File: src/rtl/data_mem_initiator_pkg.sv
// rtl/data_mem_initiator_pkg.sv - shared types and constants for the data-memory initiator
// Purpose: FSM state encoding, sign-mask size codes, RV32 load/store funct3
//          codes and response error codes used by the initiator and its decoder.
// Ports:   none (package).
package data_mem_initiator_pkg;

  typedef enum logic [1:0] {
    ST_IDLE  = 2'd0,
    ST_ISSUE = 2'd1,
    ST_BUSY  = 2'd2,
    ST_RESP  = 2'd3
  } state_t;

  localparam logic [2:0] MASK_BYTE = 3'b001;
  localparam logic [2:0] MASK_HALF = 3'b011;
  localparam logic [2:0] MASK_WORD = 3'b111;

  localparam logic [2:0] F3_B  = 3'b000;
  localparam logic [2:0] F3_H  = 3'b001;
  localparam logic [2:0] F3_W  = 3'b010;
  localparam logic [2:0] F3_BU = 3'b100;
  localparam logic [2:0] F3_HU = 3'b101;

  localparam logic [1:0] ERR_OK       = 2'b00;
  localparam logic [1:0] ERR_MISALIGN = 2'b01;
  localparam logic [1:0] ERR_RISE     = 2'b10;
  localparam logic [1:0] ERR_BUSY     = 2'b11;

endpackage

File: src/rtl/lsu_mask_decode.sv
// rtl/lsu_mask_decode.sv - funct3/write/addr to memory sign mask and misalignment flag
// Purpose: combinational decode of a load/store into the memory's
//          {signed, size[2:0]} mask and an alignment error flag.
// Ports:
//   funct3     in  3  RV32 load/store funct3
//   write      in  1  1 = store, 0 = load
//   addr_lo    in  2  byte address bits [1:0]
//   sign_mask  out 4  {signed, size}
//   misaligned out 1  access not naturally aligned for its size
module lsu_mask_decode
  import data_mem_initiator_pkg::*;
(
  input  logic [2:0] funct3,
  input  logic       write,
  input  logic [1:0] addr_lo,
  output logic [3:0] sign_mask,
  output logic       misaligned
);

  logic [2:0] size;
  logic       is_signed;

  always_comb begin
    size       = MASK_WORD;
    is_signed  = 1'b0;
    misaligned = 1'b0;
    case (funct3)
      F3_B, F3_BU: size = MASK_BYTE;
      F3_H, F3_HU: size = MASK_HALF;
      default:     size = MASK_WORD;  // W and any unused code
    endcase
    // Stores never sign-extend; only B and H loads do.
    is_signed = !write && ((funct3 == F3_B) || (funct3 == F3_H));
    if (size == MASK_HALF) begin
      misaligned = addr_lo[0];
    end else if (size == MASK_WORD) begin
      misaligned = (addr_lo != 2'b00);
    end
  end

  assign sign_mask = {is_signed, size};

endmodule

File: src/rtl/data_mem_initiator.sv
// rtl/data_mem_initiator.sv - initiator side of the data-memory stall handshake
// Purpose: accepts one load/store at a time, drives registered memory
//          address/data/strobes/mask, follows clk_stall rise and fall with
//          timeouts, captures load data and returns a one-cycle response.
// Ports:
//   clk, reset              clock, asynchronous active-high reset
//   req_valid/req_ready     request handshake (ready only in IDLE)
//   req_write/req_funct3    store flag and RV32 funct3
//   req_addr/req_wdata      byte address and right-aligned store data
//   resp_valid/resp_err     one-cycle completion pulse and error code
//   resp_rdata              load result, held between responses
//   mem_addr/mem_write_data memory address and write data
//   mem_memwrite/memread    memory strobes
//   mem_sign_mask           {signed, size} to the memory
//   mem_read_data           memory read data
//   mem_clk_stall           memory busy flag
module data_mem_initiator
  import data_mem_initiator_pkg::*;
#(
  parameter int RISE_TIMEOUT = 8,
  parameter int BUSY_TIMEOUT = 16
)(
  input  logic        clk,
  input  logic        reset,
  input  logic        req_valid,
  output logic        req_ready,
  input  logic        req_write,
  input  logic [2:0]  req_funct3,
  input  logic [31:0] req_addr,
  input  logic [31:0] req_wdata,
  output logic        resp_valid,
  output logic [31:0] resp_rdata,
  output logic [1:0]  resp_err,
  output logic [31:0] mem_addr,
  output logic [31:0] mem_write_data,
  output logic        mem_memwrite,
  output logic        mem_memread,
  output logic [3:0]  mem_sign_mask,
  input  logic [31:0] mem_read_data,
  input  logic        mem_clk_stall
);

  // Timeout fires on the last allowed cycle, so the FSM spends exactly
  // RISE_TIMEOUT cycles in ISSUE / BUSY_TIMEOUT cycles in BUSY.
  localparam logic [4:0] RISE_LAST = 5'(RISE_TIMEOUT - 1);
  localparam logic [4:0] BUSY_LAST = 5'(BUSY_TIMEOUT - 1);

  state_t     state, state_next;
  logic [4:0] cnt, cnt_next;
  logic       req_is_write;

  logic [3:0] dec_mask;
  logic       dec_misaligned;

  logic       accept;
  logic       go_resp;
  logic [1:0] err_next;
  logic       capture;

  lsu_mask_decode u_decode (
    .funct3     (req_funct3),
    .write      (req_write),
    .addr_lo    (req_addr[1:0]),
    .sign_mask  (dec_mask),
    .misaligned (dec_misaligned)
  );

  assign req_ready = (state == ST_IDLE);

  always_ff @(posedge clk or posedge reset) begin
    if (reset) begin
      state <= ST_IDLE;
    end else begin
      state <= state_next;
    end
  end

  always_comb begin
    state_next = state;
    accept     = 1'b0;
    go_resp    = 1'b0;
    err_next   = ERR_OK;
    capture    = 1'b0;
    case (state)
      ST_IDLE: begin
        if (req_valid) begin
          accept = 1'b1;
          if (dec_misaligned) begin
            state_next = ST_RESP;
            go_resp    = 1'b1;
            err_next   = ERR_MISALIGN;
          end else begin
            state_next = ST_ISSUE;
          end
        end
      end
      ST_ISSUE: begin
        // A stall already high on entry counts as the rise.
        if (mem_clk_stall) begin
          state_next = ST_BUSY;
        end else if (cnt >= RISE_LAST) begin
          state_next = ST_RESP;
          go_resp    = 1'b1;
          err_next   = ERR_RISE;
        end
      end
      ST_BUSY: begin
        if (!mem_clk_stall) begin
          state_next = ST_RESP;
          go_resp    = 1'b1;
          capture    = !req_is_write;
        end else if (cnt >= BUSY_LAST) begin
          state_next = ST_RESP;
          go_resp    = 1'b1;
          err_next   = ERR_BUSY;
        end
      end
      ST_RESP: state_next = ST_IDLE;
      default: state_next = ST_IDLE;
    endcase

    if (state_next != state) begin
      cnt_next = 5'd0;
    end else if (cnt != 5'h1f) begin
      cnt_next = cnt + 5'd1;
    end else begin
      cnt_next = cnt;
    end
  end

  always_ff @(posedge clk or posedge reset) begin
    if (reset) begin
      cnt            <= 5'd0;
      req_is_write   <= 1'b0;
      resp_valid     <= 1'b0;
      resp_err       <= ERR_OK;
      resp_rdata     <= 32'd0;
      mem_addr       <= 32'd0;
      mem_write_data <= 32'd0;
      mem_memwrite   <= 1'b0;
      mem_memread    <= 1'b0;
      mem_sign_mask  <= 4'd0;
    end else begin
      cnt        <= cnt_next;
      resp_valid <= go_resp;
      if (go_resp) begin
        resp_err <= err_next;
      end
      if (capture) begin
        resp_rdata <= mem_read_data;
      end
      if (accept) begin
        req_is_write <= req_write;
      end

      if (accept && !dec_misaligned) begin
        mem_addr       <= req_addr;
        mem_write_data <= req_write ? req_wdata : 32'd0;
        mem_memwrite   <= req_write;
        mem_memread    <= !req_write;
        mem_sign_mask  <= dec_mask;
      end else if (go_resp) begin
        // Strobes drop in RESP so the memory sees an input change between
        // consecutive requests, even identical ones.
        mem_memwrite  <= 1'b0;
        mem_memread   <= 1'b0;
        mem_sign_mask <= 4'd0;
      end else if (state == ST_RESP) begin
        mem_addr       <= 32'd0;
        mem_write_data <= 32'd0;
      end
    end
  end

endmodule

File: config.mk
export PLATFORM = ihp-sg13g2
export DESIGN_NAME = data_mem_initiator
export DESIGN_NICKNAME = d
export VERILOG_FILES = /design/src/rtl/data_mem_initiator_pkg.sv /design/src/rtl/lsu_mask_decode.sv /design/src/rtl/data_mem_initiator.sv
export SDC_FILE = /design/constraint.sdc
export NUM_CORES = 1
export LEC_CHECK = 0
export BUFFER_PORTS_ARGS = -buffer_cell sg13g2_buf_4
export CAP_MARGIN = 20
export CELL_PAD_IN_SITES_DETAIL_PLACEMENT = 1
export CELL_PAD_IN_SITES_GLOBAL_PLACEMENT = 1
export CORE_MARGIN = 35
export CORE_UTILIZATION = 42
export DETAILED_ROUTE_END_ITERATION = 7
export GPL_TIMING_DRIVEN = 0
export PLACE_DENSITY_LB_ADDON = 0.15
export RECOVER_POWER = 50
export SLEW_MARGIN = 20
export SYNTH_ARGS = -nofsm -noshare
export SYNTH_HDL_FRONTEND = slang
export SYNTH_SLANG_ARGS = --single-unit
File: constraint.sdc
create_clock -name clk -period 4.9 [get_ports clk]
set_input_delay 0.245 -clock clk [delete_from_list [all_inputs] [get_ports clk]]
set_output_delay 0.245 -clock clk [all_outputs]
set_load 0.05 [all_outputs]
==> qor.csv, run 1 <==
metric,value,unit
die area,45700,um^2
Avg WL per Cell,37.7,um
pins over their fanout limit,1,
global-route wire length before repair,39900,um
Setup CP Type,reg -> reg,
Detailed Place HPWL,21500,um
initial antenna violation count,0,
Clock Skews,5.87,ps
TritonRoute pass-1 iters,4,
routed wl Metal4,229,um
P&R area growth vs syn,49.7,%
mux share of post-synthesis cell area,7.10,%
port bufs,209,
maximum VDD drop,18.8,mV
sequential cell area fraction in the yosys report,63.7,%
Vias,4397,
maximum clock frequency,567,MHz
Slew @ Worst Pin,319,ps
synthesized instance count,440,
Metal3 Routed Length,12900,um
Startpoint Class,flop,
"Min Clock Period, post-route",1760,ps
xor/xnor share of the synthesized area,0,%
Core Area,20100,um^2
Avg Vias per Cell,5.82,
"Top cell by count, worst path",buf_1,
number of synthesized register bits,113,
final setup TNS,0,ps
clock insertion delay at the later pin of the skew report,360,ps
largest family of logic cells by synthesized area,simple AND/OR/NAND/NOR gates,
Std-Cell Rows,37,
synth top area cells,"dfrbpq_1 (64%), mux2_1 (7.1%), o21ai_1 (7.1%)",
Inserted Clock Buffers,49,
Overflow after GRT,0,
cts-stage hold buffer count,0,
Total GRT Usage,8.15,%
DRT Metal2 WL,15300,um
clk sinks,113,
Mapped Nets,544,
Post-Syn Area,8690,um^2
share of the synthesized area in the top cell type,63.7,%
syn avg cell area,19.8,um^2
Resize count post-CTS,0,
Final Hold Viols,0,
crit path max fanout,8,
status,"complete, but fails checks",
Final Cycle Share,36.0,%
TAP cells,0,
crit path cell chain,"buf_8, buf_1, nor2_1, nand4_1, buf_2, buf_1, nand2_2, buf_8, buf_1, o21ai_1",
Simple-Gate Fraction of Synth Area,12.0,%
clock buffer depth,3,
Total Wirelength,28500,um
Crit path largest cell delay,240,ps
cell family with most CP delay,buffers and inverters,
vias in the first global route,4739,
share of post-route cells with drive strength above 1,26.1,%
fin nets,846,
Iter 0 DRT Violations,205,
final setup vio count,0,
post-CTS setup buffer count,0,
H-tree Lvls,5,
DRC,0,
Ports,210,
initial core utilization,43.3,%
"Slowest-stage cell, CP",nor2_1,
synth unique cells,29,
root buffer cell,buf_8,
worst rel slew slack,87.3,%
number of synthesis warnings,1,
clock-pin slew on the worst setup and hold paths,20,ps
crit end category,flop,
unrepaired setup endpoints after global routing,no,
post-synthesis compound-gate area fraction,9.29,%
worst hold path type,in -> reg,
Die Height,214,um
width of the chip,214,um
cell accounting for the most synthesized area,dfrbpq_1,
arrival time at the worst endpoint,1990,ps
Max Slew Vio Count,0,
TritonCTS clock tree,built,
failing checks,max-fanout violations,
GP Congestion,0.599,
Inserted Diodes,0,
WP buf/inv,6,
static leakage,0.481,uW
final total power,4650,uW
largest net degree at the start of global routing,17,
Critical Path RT,5130,ps
pwr dens,357,nW/um^2
max_cap viols,0,
ANT nets after route,0,
## cell usage in the layout (no fill, tap or decap), types with 3 or more instances in the layout
cell / Yosys / final
buf_1: 5 / 130
nor2b_1: 3 / 3
buf_2: 11 / 11
and4_1: 3 / 3
nand3_1: 35 / 35
buf_4: 0 / 125
buf_8: 8 / 41
mux2_1: 34 / 34
nand4_1: 5 / 5
o21ai_1: 68 / 68
a21o_1: 7 / 7
inv_1: 68 / 83
dfrbpq_1: 113 / 113
or2_1: 3 / 3
buf_16: 0 / 16
nand2_1: 40 / 40
a221oi_1: 3 / 3
and2_1: 7 / 7
a21oi_1: 4 / 4
nor2_1: 6 / 7
## worst paths after layout
path | start | end | slack, ps | cells after the start
worst max-delay path | state[0] | mem_addr[31] | 3140 | 10
worst min-delay path | req_addr[12] | mem_addr[12] | 40 | 3
worst max register to register | state[0] | mem_addr[31] | 3140 | 10
worst min register to register | mem_write_data[15] | mem_write_data[15] | 280 | 2
max in group asynchronous | reset | resp_rdata[2] | 3540 | 7
min in group asynchronous | reset | state[0] | 390 | 3
## kinds of logic after synthesis
kind of cell,count (synthesis)
AOI/OAI and AO/OA,84
buffers and inverters,92
DFF,113
muxes,34
and+or+nand+nor,117
## report_power, final
| group | switching, uW | internal (uW) |
|---|---|---|
| sequential | 123 | 1760 |
| combinational | 978 | 436 |
| clock | 382 | 975 |
| total | 1480 | 3170 |
## cell type report
type / instances / area (um^2)
timing repair buffer: 251 / 2740
fill: 1239 / 7060
buffer: 24 / 325
sequential: 113 / 5540
clock inverter: 15 / 81.6
clock buffer: 49 / 1500
inverter: 68 / 370
multi-input combinational: 235 / 2460
## through the flow
stage | std cells | hold WS [ps] | utilization [%] | setup WS [ps] | instance area [um^2]
CTS | 755 | 25.7 | 67.8 | 3200 | 13600
global route | 755 | 25.7 | 64.8 | 3000 | 13000
global placement | 649 | 278 | 58.4 | 1700 | 11700
finish | 755 | 39.4 | 64.8 | 3140 | 13000
detailed placement | 691 | 283 | 59.9 | 3290 | 12000
floorplan | 440 | 310 | - | 2510 | 8690
## registers in the layout (all words and copies together) (netlist names)
signal / flops
mem_addr: 32
mem_write_data: 32
resp_rdata: 32
cnt: 5
mem_sign_mask: 4
resp_err: 2
state: 2
mem_memread: 1
mem_memwrite: 1
req_is_write: 1
resp_valid: 1
## cell usage after synthesis
library cell,n
mux2_1,34
or2_1,3
o21ai_1,68
nand2b_1,2
nand2_1,40
nor4_1,1
or3_1,2
a221oi_1,3
nor3_1,2
buf_2,11
nand4_1,5
a21o_1,7
nand2b_2,1
a21oi_1,4
inv_1,68
buf_1,5
nor2_1,6
nand3_1,35
and3_1,2
nor2b_1,3
dfrbpq_1,113
and2_1,7
or4_1,1
buf_8,8
nor2_2,2
a22oi_1,2
nor2b_2,1
and4_1,3
nand2_2,1
## per-layer routing
layer | track usage [%] | up-vias | part of all wire, %
Metal5 | 0 | - | 0
Metal1 | - | 2165 | -
Metal2 | 20.4 | 2181 | 54
Metal3 | 13.0 | 51 | 45
Metal4 | 0 | 0 | 0.80
## worst min-delay path, cell delays in order
cell and delay [ps]:
buf_4 60, nand2_1 30, o21ai_1 40
No activity file was read; power rests on OpenSTA's default activity.
==> inputs of run 2 (changes only) <==
Settings changed: CORE_UTILIZATION 42 to 35.
Clock period 4.9 ns to 1.5 ns, I/O delays scaled along.
==> run 2 against run 1 <==
Compared with the run above: largest cell class unchanged; power increased to 3.4 times the previous value; the flow still finishes with violations (max-fanout violations); clock-buffer cell count unchanged; via count increased by 11%; core utilization decreased by 1.9 points; sequential power increased to 3.3 times the previous value; clock power increased to 3.3 times the previous value; critical endpoint is now mem_addr[11]; register-to-register slack got worse by 3000 ps; critical path depth increased by 1; worst setup slack got worse by 3000 ps.
==> qor.csv, run 2 (same netlist as run 1, synthesis figures left out) <==
metric,value,unit,change
Overflow after GRT,0,,unchanged
TAP cells,0,,unchanged
Inserted Diodes,0,,unchanged
arrival time at the worst endpoint,1620,ps,was 1990 ps
maximum clock frequency,720,MHz,was 567 MHz
Detailed Place HPWL,22400,um,was 21500 um
Die Height,228,um,was 214 um
root buffer cell,buf_8,,unchanged
maximum VDD drop,16.7,mV,was 18.8 mV
GR Util Metal3,12.6,%,was 13.0%
clk sinks,113,,unchanged
Total Wirelength,33200,um,was 28500 um
Setup CP Type,reg -> reg,,unchanged
post-route cell area,15000,um^2,was 13000 um^2
global-route wire length before repair,47000,um,was 39900 um
final total power,15900,uW,was 4650 uW
clock buffer depth,3,,unchanged
H-tree Lvls,5,,unchanged
Clock Skews,5.47,ps,was 5.87 ps
clock-pin slew on the worst setup and hold paths,20,ps,about the same
TritonRoute pass-1 iters,4,,unchanged
Inst Count DP,691,,unchanged
Ports,210,,unchanged
Critical Path RT,1730,ps,was 5130 ps
switch share,32.3,%,was 31.9%
unrepaired setup endpoints after global routing,no,,unchanged
Core Area,23800,um^2,was 20100 um^2
status,"complete, but fails checks",,unchanged
Max Slew Vio Count,0,,unchanged
GRT Max-Usage Layer,Metal2,,unchanged
fin worst setup slack,111,ps,was 3140 ps
worst hold path type,in -> reg,,unchanged
Slew @ Worst Pin,340,ps,was 319 ps
Iter 0 DRT Violations,297,,was 205
Final Cycle Share,92.6,%,was 36.0%
worst rel slew slack,86.4,%,was 87.3%
net switching power,5120,uW,was 1480 uW
GP Congestion,0.579,,was 0.599
Flop pwr share,39.0,%,was 40.4%
failing checks,max-fanout violations,,unchanged
Avg WL per Cell,38.6,um,was 37.7 um
clock insertion delay at the later pin of the skew report,370,ps,was 360 ps
share of post-route cells with drive strength above 1,28.3,%,was 26.1%
power share of the clock group,28.4,%,was 29.2%
Inserted Clock Buffers,49,,unchanged
Comb pwr share,32.5,%,was 30.4%
Startpoint Class,flop,,unchanged
fin cells,860,,was 755
"commonest non-fill, non-tap cell in the layout",buf_4,,was buf_1
Std-Cell Rows,40,,was 37
final setup vio count,0,,unchanged
Total GRT Usage,8.34,%,was 8.15%
pins over their fanout limit,1,,unchanged
top flop regs,"mem_addr: 32 flops, mem_write_data: 32 flops, resp_rdata: 32 flops",,unchanged
"Min Clock Period, post-route",1390,ps,was 1760 ps
pre-CTS setup slack,-176,ps,was 3290 ps
GRT Metal4 Usage,0,%,unchanged
DRC,0,,unchanged
die area,51800,um^2,was 45700 um^2
TritonCTS clock tree,built,,unchanged
vias in the first global route,5384,,was 4739
Int Pwr,10700,uW,was 3170 uW
Global Route Metal2 Usage,21.7,%,was 20.4%
Final Hold Viols,0,,unchanged
port bufs,209,,unchanged
Placed Area,12000,um^2,about the same
initial antenna violation count,0,,unchanged
largest net degree at the start of global routing,17,,unchanged
fin nets,951,,was 846
ANT nets after route,0,,unchanged
crit path max fanout,8,,unchanged
max_cap viols,0,,unchanged
crit end category,flop,,unchanged
pwr dens,1060,nW/um^2,was 357 nW/um^2
width of the chip,228,um,was 214 um
initial core utilization,36.5,%,was 43.3%
most frequent cells in the layout,"buf_4 (156), dfrbpq_1 (113), dlygate4sd3_1 (101)",,"was buf_1 (130), buf_4 (125), dfrbpq_1 (113)"
P&R area growth vs syn,72.2,%,was 49.7%
Avg Vias per Cell,5.67,,was 5.82
Vias,4879,,was 4397
static leakage,0.626,uW,was 0.481 uW
## run 2: what timing repair did
item,4_1_cts,5_1_grt
gates resized for setup,10,16
hold buffers,101,0
setup buffers,4,0
endpoints found under the hold margin,103,0
pin swaps,3,1
endpoints found under the setup margin,72,64
## run 2: routing by layer
metal / share of wire (%) / routed length, um / vias to the layer above
Metal5: 0 / 0 / -
Metal2: 55 / 18100 / 2419
Metal4: 2.3 / 773 / 0
Metal1: - / - / 2374
Metal3: 43 / 14300 / 86
## run 2: power by group through the flow
stage,Clock (uW),Combinational (uW),Sequential [uW]
after global placement,0,5060,6160
after detailed placement,0,5190,6200
after CTS,4470,5460,6180
final,4510,5160,6190
after global routing,4700,5490,6290
after floorplan,0,1230,7920
## run 2: layout make-up
class | count | area, um^2
clock inverters | 15 | 81.6
inverters | 68 | 370
multi-input cells | 235 | 2470
flip-flops and latches | 113 | 5540
fillers | 1426 | 8830
plain buffers | 24 | 341
clock buffers | 49 | 1500
repair buffers | 356 | 4680
## run 2: worst max-delay path, stage by stage, from the launching register on
cell and delay (ps):
dfrbpq_1 180, buf_8 70, buf_2 110, nor2_2 90
nand4_1 120, buf_2 120, buf_4 100, nand2_2 50
buf_4 120, buf_8 80, buf_4 110, o21ai_1 100
## run 2: worst paths after layout
kind	cells after the start	end	start	slack, ps
setup reg to reg	11	mem_addr[11]	state[0]	110
min in group asynchronous	3	mem_write_data[18]	reset	250
max in group asynchronous	6	resp_rdata[19]	reset	470
hold reg to reg	2	mem_write_data[30]	mem_write_data[30]	290
setup / recovery	11	mem_addr[11]	state[0]	110
hold / removal	4	cnt[3]	mem_clk_stall	80
## run 2: stage by stage
stage               util (%)  setup TNS [ps]  hold WS [ps]
global route            62.9               0          75.3
detailed placement      50.6           -6880           240
finish                  62.9               0          80.1
floorplan                  -               0           163
CTS                     64.5               0          51.8
global placement        49.3          -25720           236
==> inputs of run 3 (changes only) <==
Settings changed: CORE_UTILIZATION 35 to 42.
Clock period 1.5 ns to 1.6 ns, I/O delays scaled along.
==> run 3 against run 2 <==
Compared with the run above: the flow still finishes with violations (max-fanout violations); sequential share of layout area grew 0.36 points; maximum frequency fell by 11%; non-clock buffer count shrank 1; via count up 9.3%; combinational power shrank 5.8%; clock skew grew 5.5 ps; worst setup slack worse by 70 ps; sequential power shrank 5.7%; critical path type unchanged; largest cell class unchanged; largest power group unchanged.
==> qor.csv, run 3 (same netlist as run 1, synthesis figures left out) <==
metric,value,unit,change
status,"complete, but fails checks",,unchanged
failing checks,max-fanout violations,,unchanged
Final Cycle Share,97.5,%,was 92.6%
Detailed Place HPWL,21900,um,was 22400 um
Overflow after GRT,0,,unchanged
Worst path depth,10,,was 11
TritonCTS clock tree,built,,unchanged
Core Area,20100,um^2,was 23800 um^2
Total Wirelength,37200,um,was 33200 um
final setup TNS,0,ps,unchanged
port bufs,209,,unchanged
Inserted Clock Buffers,49,,unchanged
R2R depth,10,,was 11
"Min Clock Period, post-route",1560,ps,was 1390 ps
Iter 0 DRT Violations,382,,was 297
Slew @ Worst Pin,360,ps,was 340 ps
TAP cells,0,,unchanged
max_cap viols,0,,unchanged
top flop regs,"mem_addr: 32 flops, mem_write_data: 32 flops, resp_rdata: 32 flops",,unchanged
crit path cell chain,"buf_8, buf_2, nor2_2, buf_2, and4_1, buf_2, buf_2, buf_1, nand2_1, o21ai_1",,"was buf_8, buf_2, nor2_2, nand4_1, buf_2, buf_4, nand2_2, buf_4, buf_8, buf_4, o21ai_1"
width of the chip,214,um,was 228 um
Max Slew Vio Count,0,,unchanged
"commonest non-fill, non-tap cell in the layout",buf_4,,unchanged
crit path max fanout,8,,unchanged
cell count of the worst hold path,4,,unchanged
GP Congestion,0.587,,was 0.579
WP buf/inv,6,,was 7
die area,45700,um^2,was 51800 um^2
vias in the first global route,5556,,was 5384
initial antenna violation count,0,,unchanged
"Slowest-stage cell, CP",dfrbpq_1,,unchanged
clock-pin slew on the worst setup and hold paths,30,ps,was 20 ps
crit end category,flop,,unchanged
Vias,5333,,was 4879
worst hold path type,in -> reg,,unchanged
final setup vio count,0,,unchanged
pins over their fanout limit,1,,unchanged
arrival time at the worst endpoint,1780,ps,was 1620 ps
Std-Cell Rows,37,,was 40
ANT nets after route,0,,unchanged
TritonRoute pass-1 iters,4,,unchanged
pwr dens,1010,nW/um^2,was 1060 nW/um^2
Placed Area,12000,um^2,about the same
Inserted Diodes,0,,unchanged
P&R area growth vs syn,70.6,%,was 72.2%
maximum clock frequency,641,MHz,was 720 MHz
global-route wire length before repair,51700,um,was 47000 um
H-tree Lvls,5,,unchanged
Die Height,214,um,was 228 um
Total GRT Usage,10.6,%,was 8.34%
share of post-route cells with drive strength above 1,26.3,%,was 28.3%
post-route cell area,14800,um^2,was 15000 um^2
maximum VDD drop,14.6,mV,was 16.7 mV
Final Hold Viols,0,,unchanged
clk sinks,113,,unchanged
clock insertion delay at the later pin of the skew report,380,ps,was 370 ps
initial core utilization,43.3,%,was 36.5%
DRC,0,,unchanged
static leakage,0.389,uW,was 0.626 uW
Ports,210,,unchanged
Startpoint Class,flop,,unchanged
Avg Vias per Cell,6.21,,was 5.67
largest net degree at the start of global routing,17,,unchanged
Avg WL per Cell,43.3,um,was 38.6 um
Clock Skews,11.0,ps,was 5.47 ps
Crit path largest cell delay,180,ps,about the same
fin nets,950,,was 951
cell family with most CP delay,buffers and inverters,,unchanged
Setup CP Type,reg -> reg,,unchanged
"Top cell by count, worst path",buf_2,,was buf_4
worst rel slew slack,85.7,%,was 86.4%
root buffer cell,buf_8,,unchanged
Fill cells,1138,,was 1426
most frequent cells in the layout,"buf_4 (142), dfrbpq_1 (113), buf_1 (105)",,"was buf_4 (156), dfrbpq_1 (113), dlygate4sd3_1 (101)"
clock buffer depth,3,,unchanged
Critical Path RT,1820,ps,was 1730 ps
-- run 3: cell count changes in the layout (fill, tap and decap cells not counted), sizes merged --
cell	before	now
buf	327	326
-- run 3: worst paths after layout --
check,start,endpoint,slack [ps]
setup / recovery,state[0],mem_addr[21],40
hold / removal,req_valid,mem_write_data[29],100
setup reg to reg,state[0],mem_addr[21],40
hold reg to reg,mem_write_data[24],mem_write_data[24],290
max in group asynchronous,reset,mem_addr[8],430
min in group asynchronous,reset,mem_addr[28],290
-- run 3: what timing repair did --
| action | 4_1_cts | 5_1_grt |
|---|---|---|
| resized for setup | 2 | 11 |
| setup endpoints to repair | 29 | 74 |
| hold buffers | 101 | 0 |
| setup buffers | 2 | 0 |
| pin swaps | 2 | 1 |
| endpoints found under the hold margin | 103 | 0 |
-- run 3: per-layer routing --
metal   vias to the layer above  share of wire (%)  global-route usage [%]  wire length (um)
Metal4                        2                4.0                   0.630              1510
Metal3                      214                 41                    14.9             15200
Metal5                        -             0.0081                       0                 3
Metal1                     2375                  -                       -                 -
Metal2                     2742                 55                    28.2             20400
-- run 3: final cells by class --
class / count / area [um^2] / share of cell area (%)
clock buffer: 49 / 1500 / 10.1
sequential: 113 / 5540 / 37.3
clock inverter: 15 / 81.6 / 0.551
buffer: 24 / 325 / 2.19
inverter: 68 / 370 / 2.50
timing repair buffer: 355 / 4550 / 30.7
multi-input combinational: 235 / 2460 / 16.6
-- run 3: metrics by stage --
step	utilization [%]	power (uW)	setup slack (ps)	instances	hold WS (ps)
3_5_place_dp	60.0	10700	-79.4	692	245
2_1_floorplan	-	8570	322	440	168
4_1_cts	76.2	15100	0.763	859	62.8
6_report	73.9	15000	40.4	859	95.3
3_3_place_gp	58.4	10500	-144	649	240
5_1_grt	73.9	15400	-11.4	859	103
-- run 3: where the power goes --
part | switching (uW) | internal [uW]
clock network | 1320 | 2990
logic | 3260 | 1590
registers | 459 | 5380
total | 5040 | 9960
-- run 3: worst min-delay path, delay by kind of cell --
kind	cells	cell delay [ps]
compound gates	1	70
buf+inv	2	210
simple gates	1	50
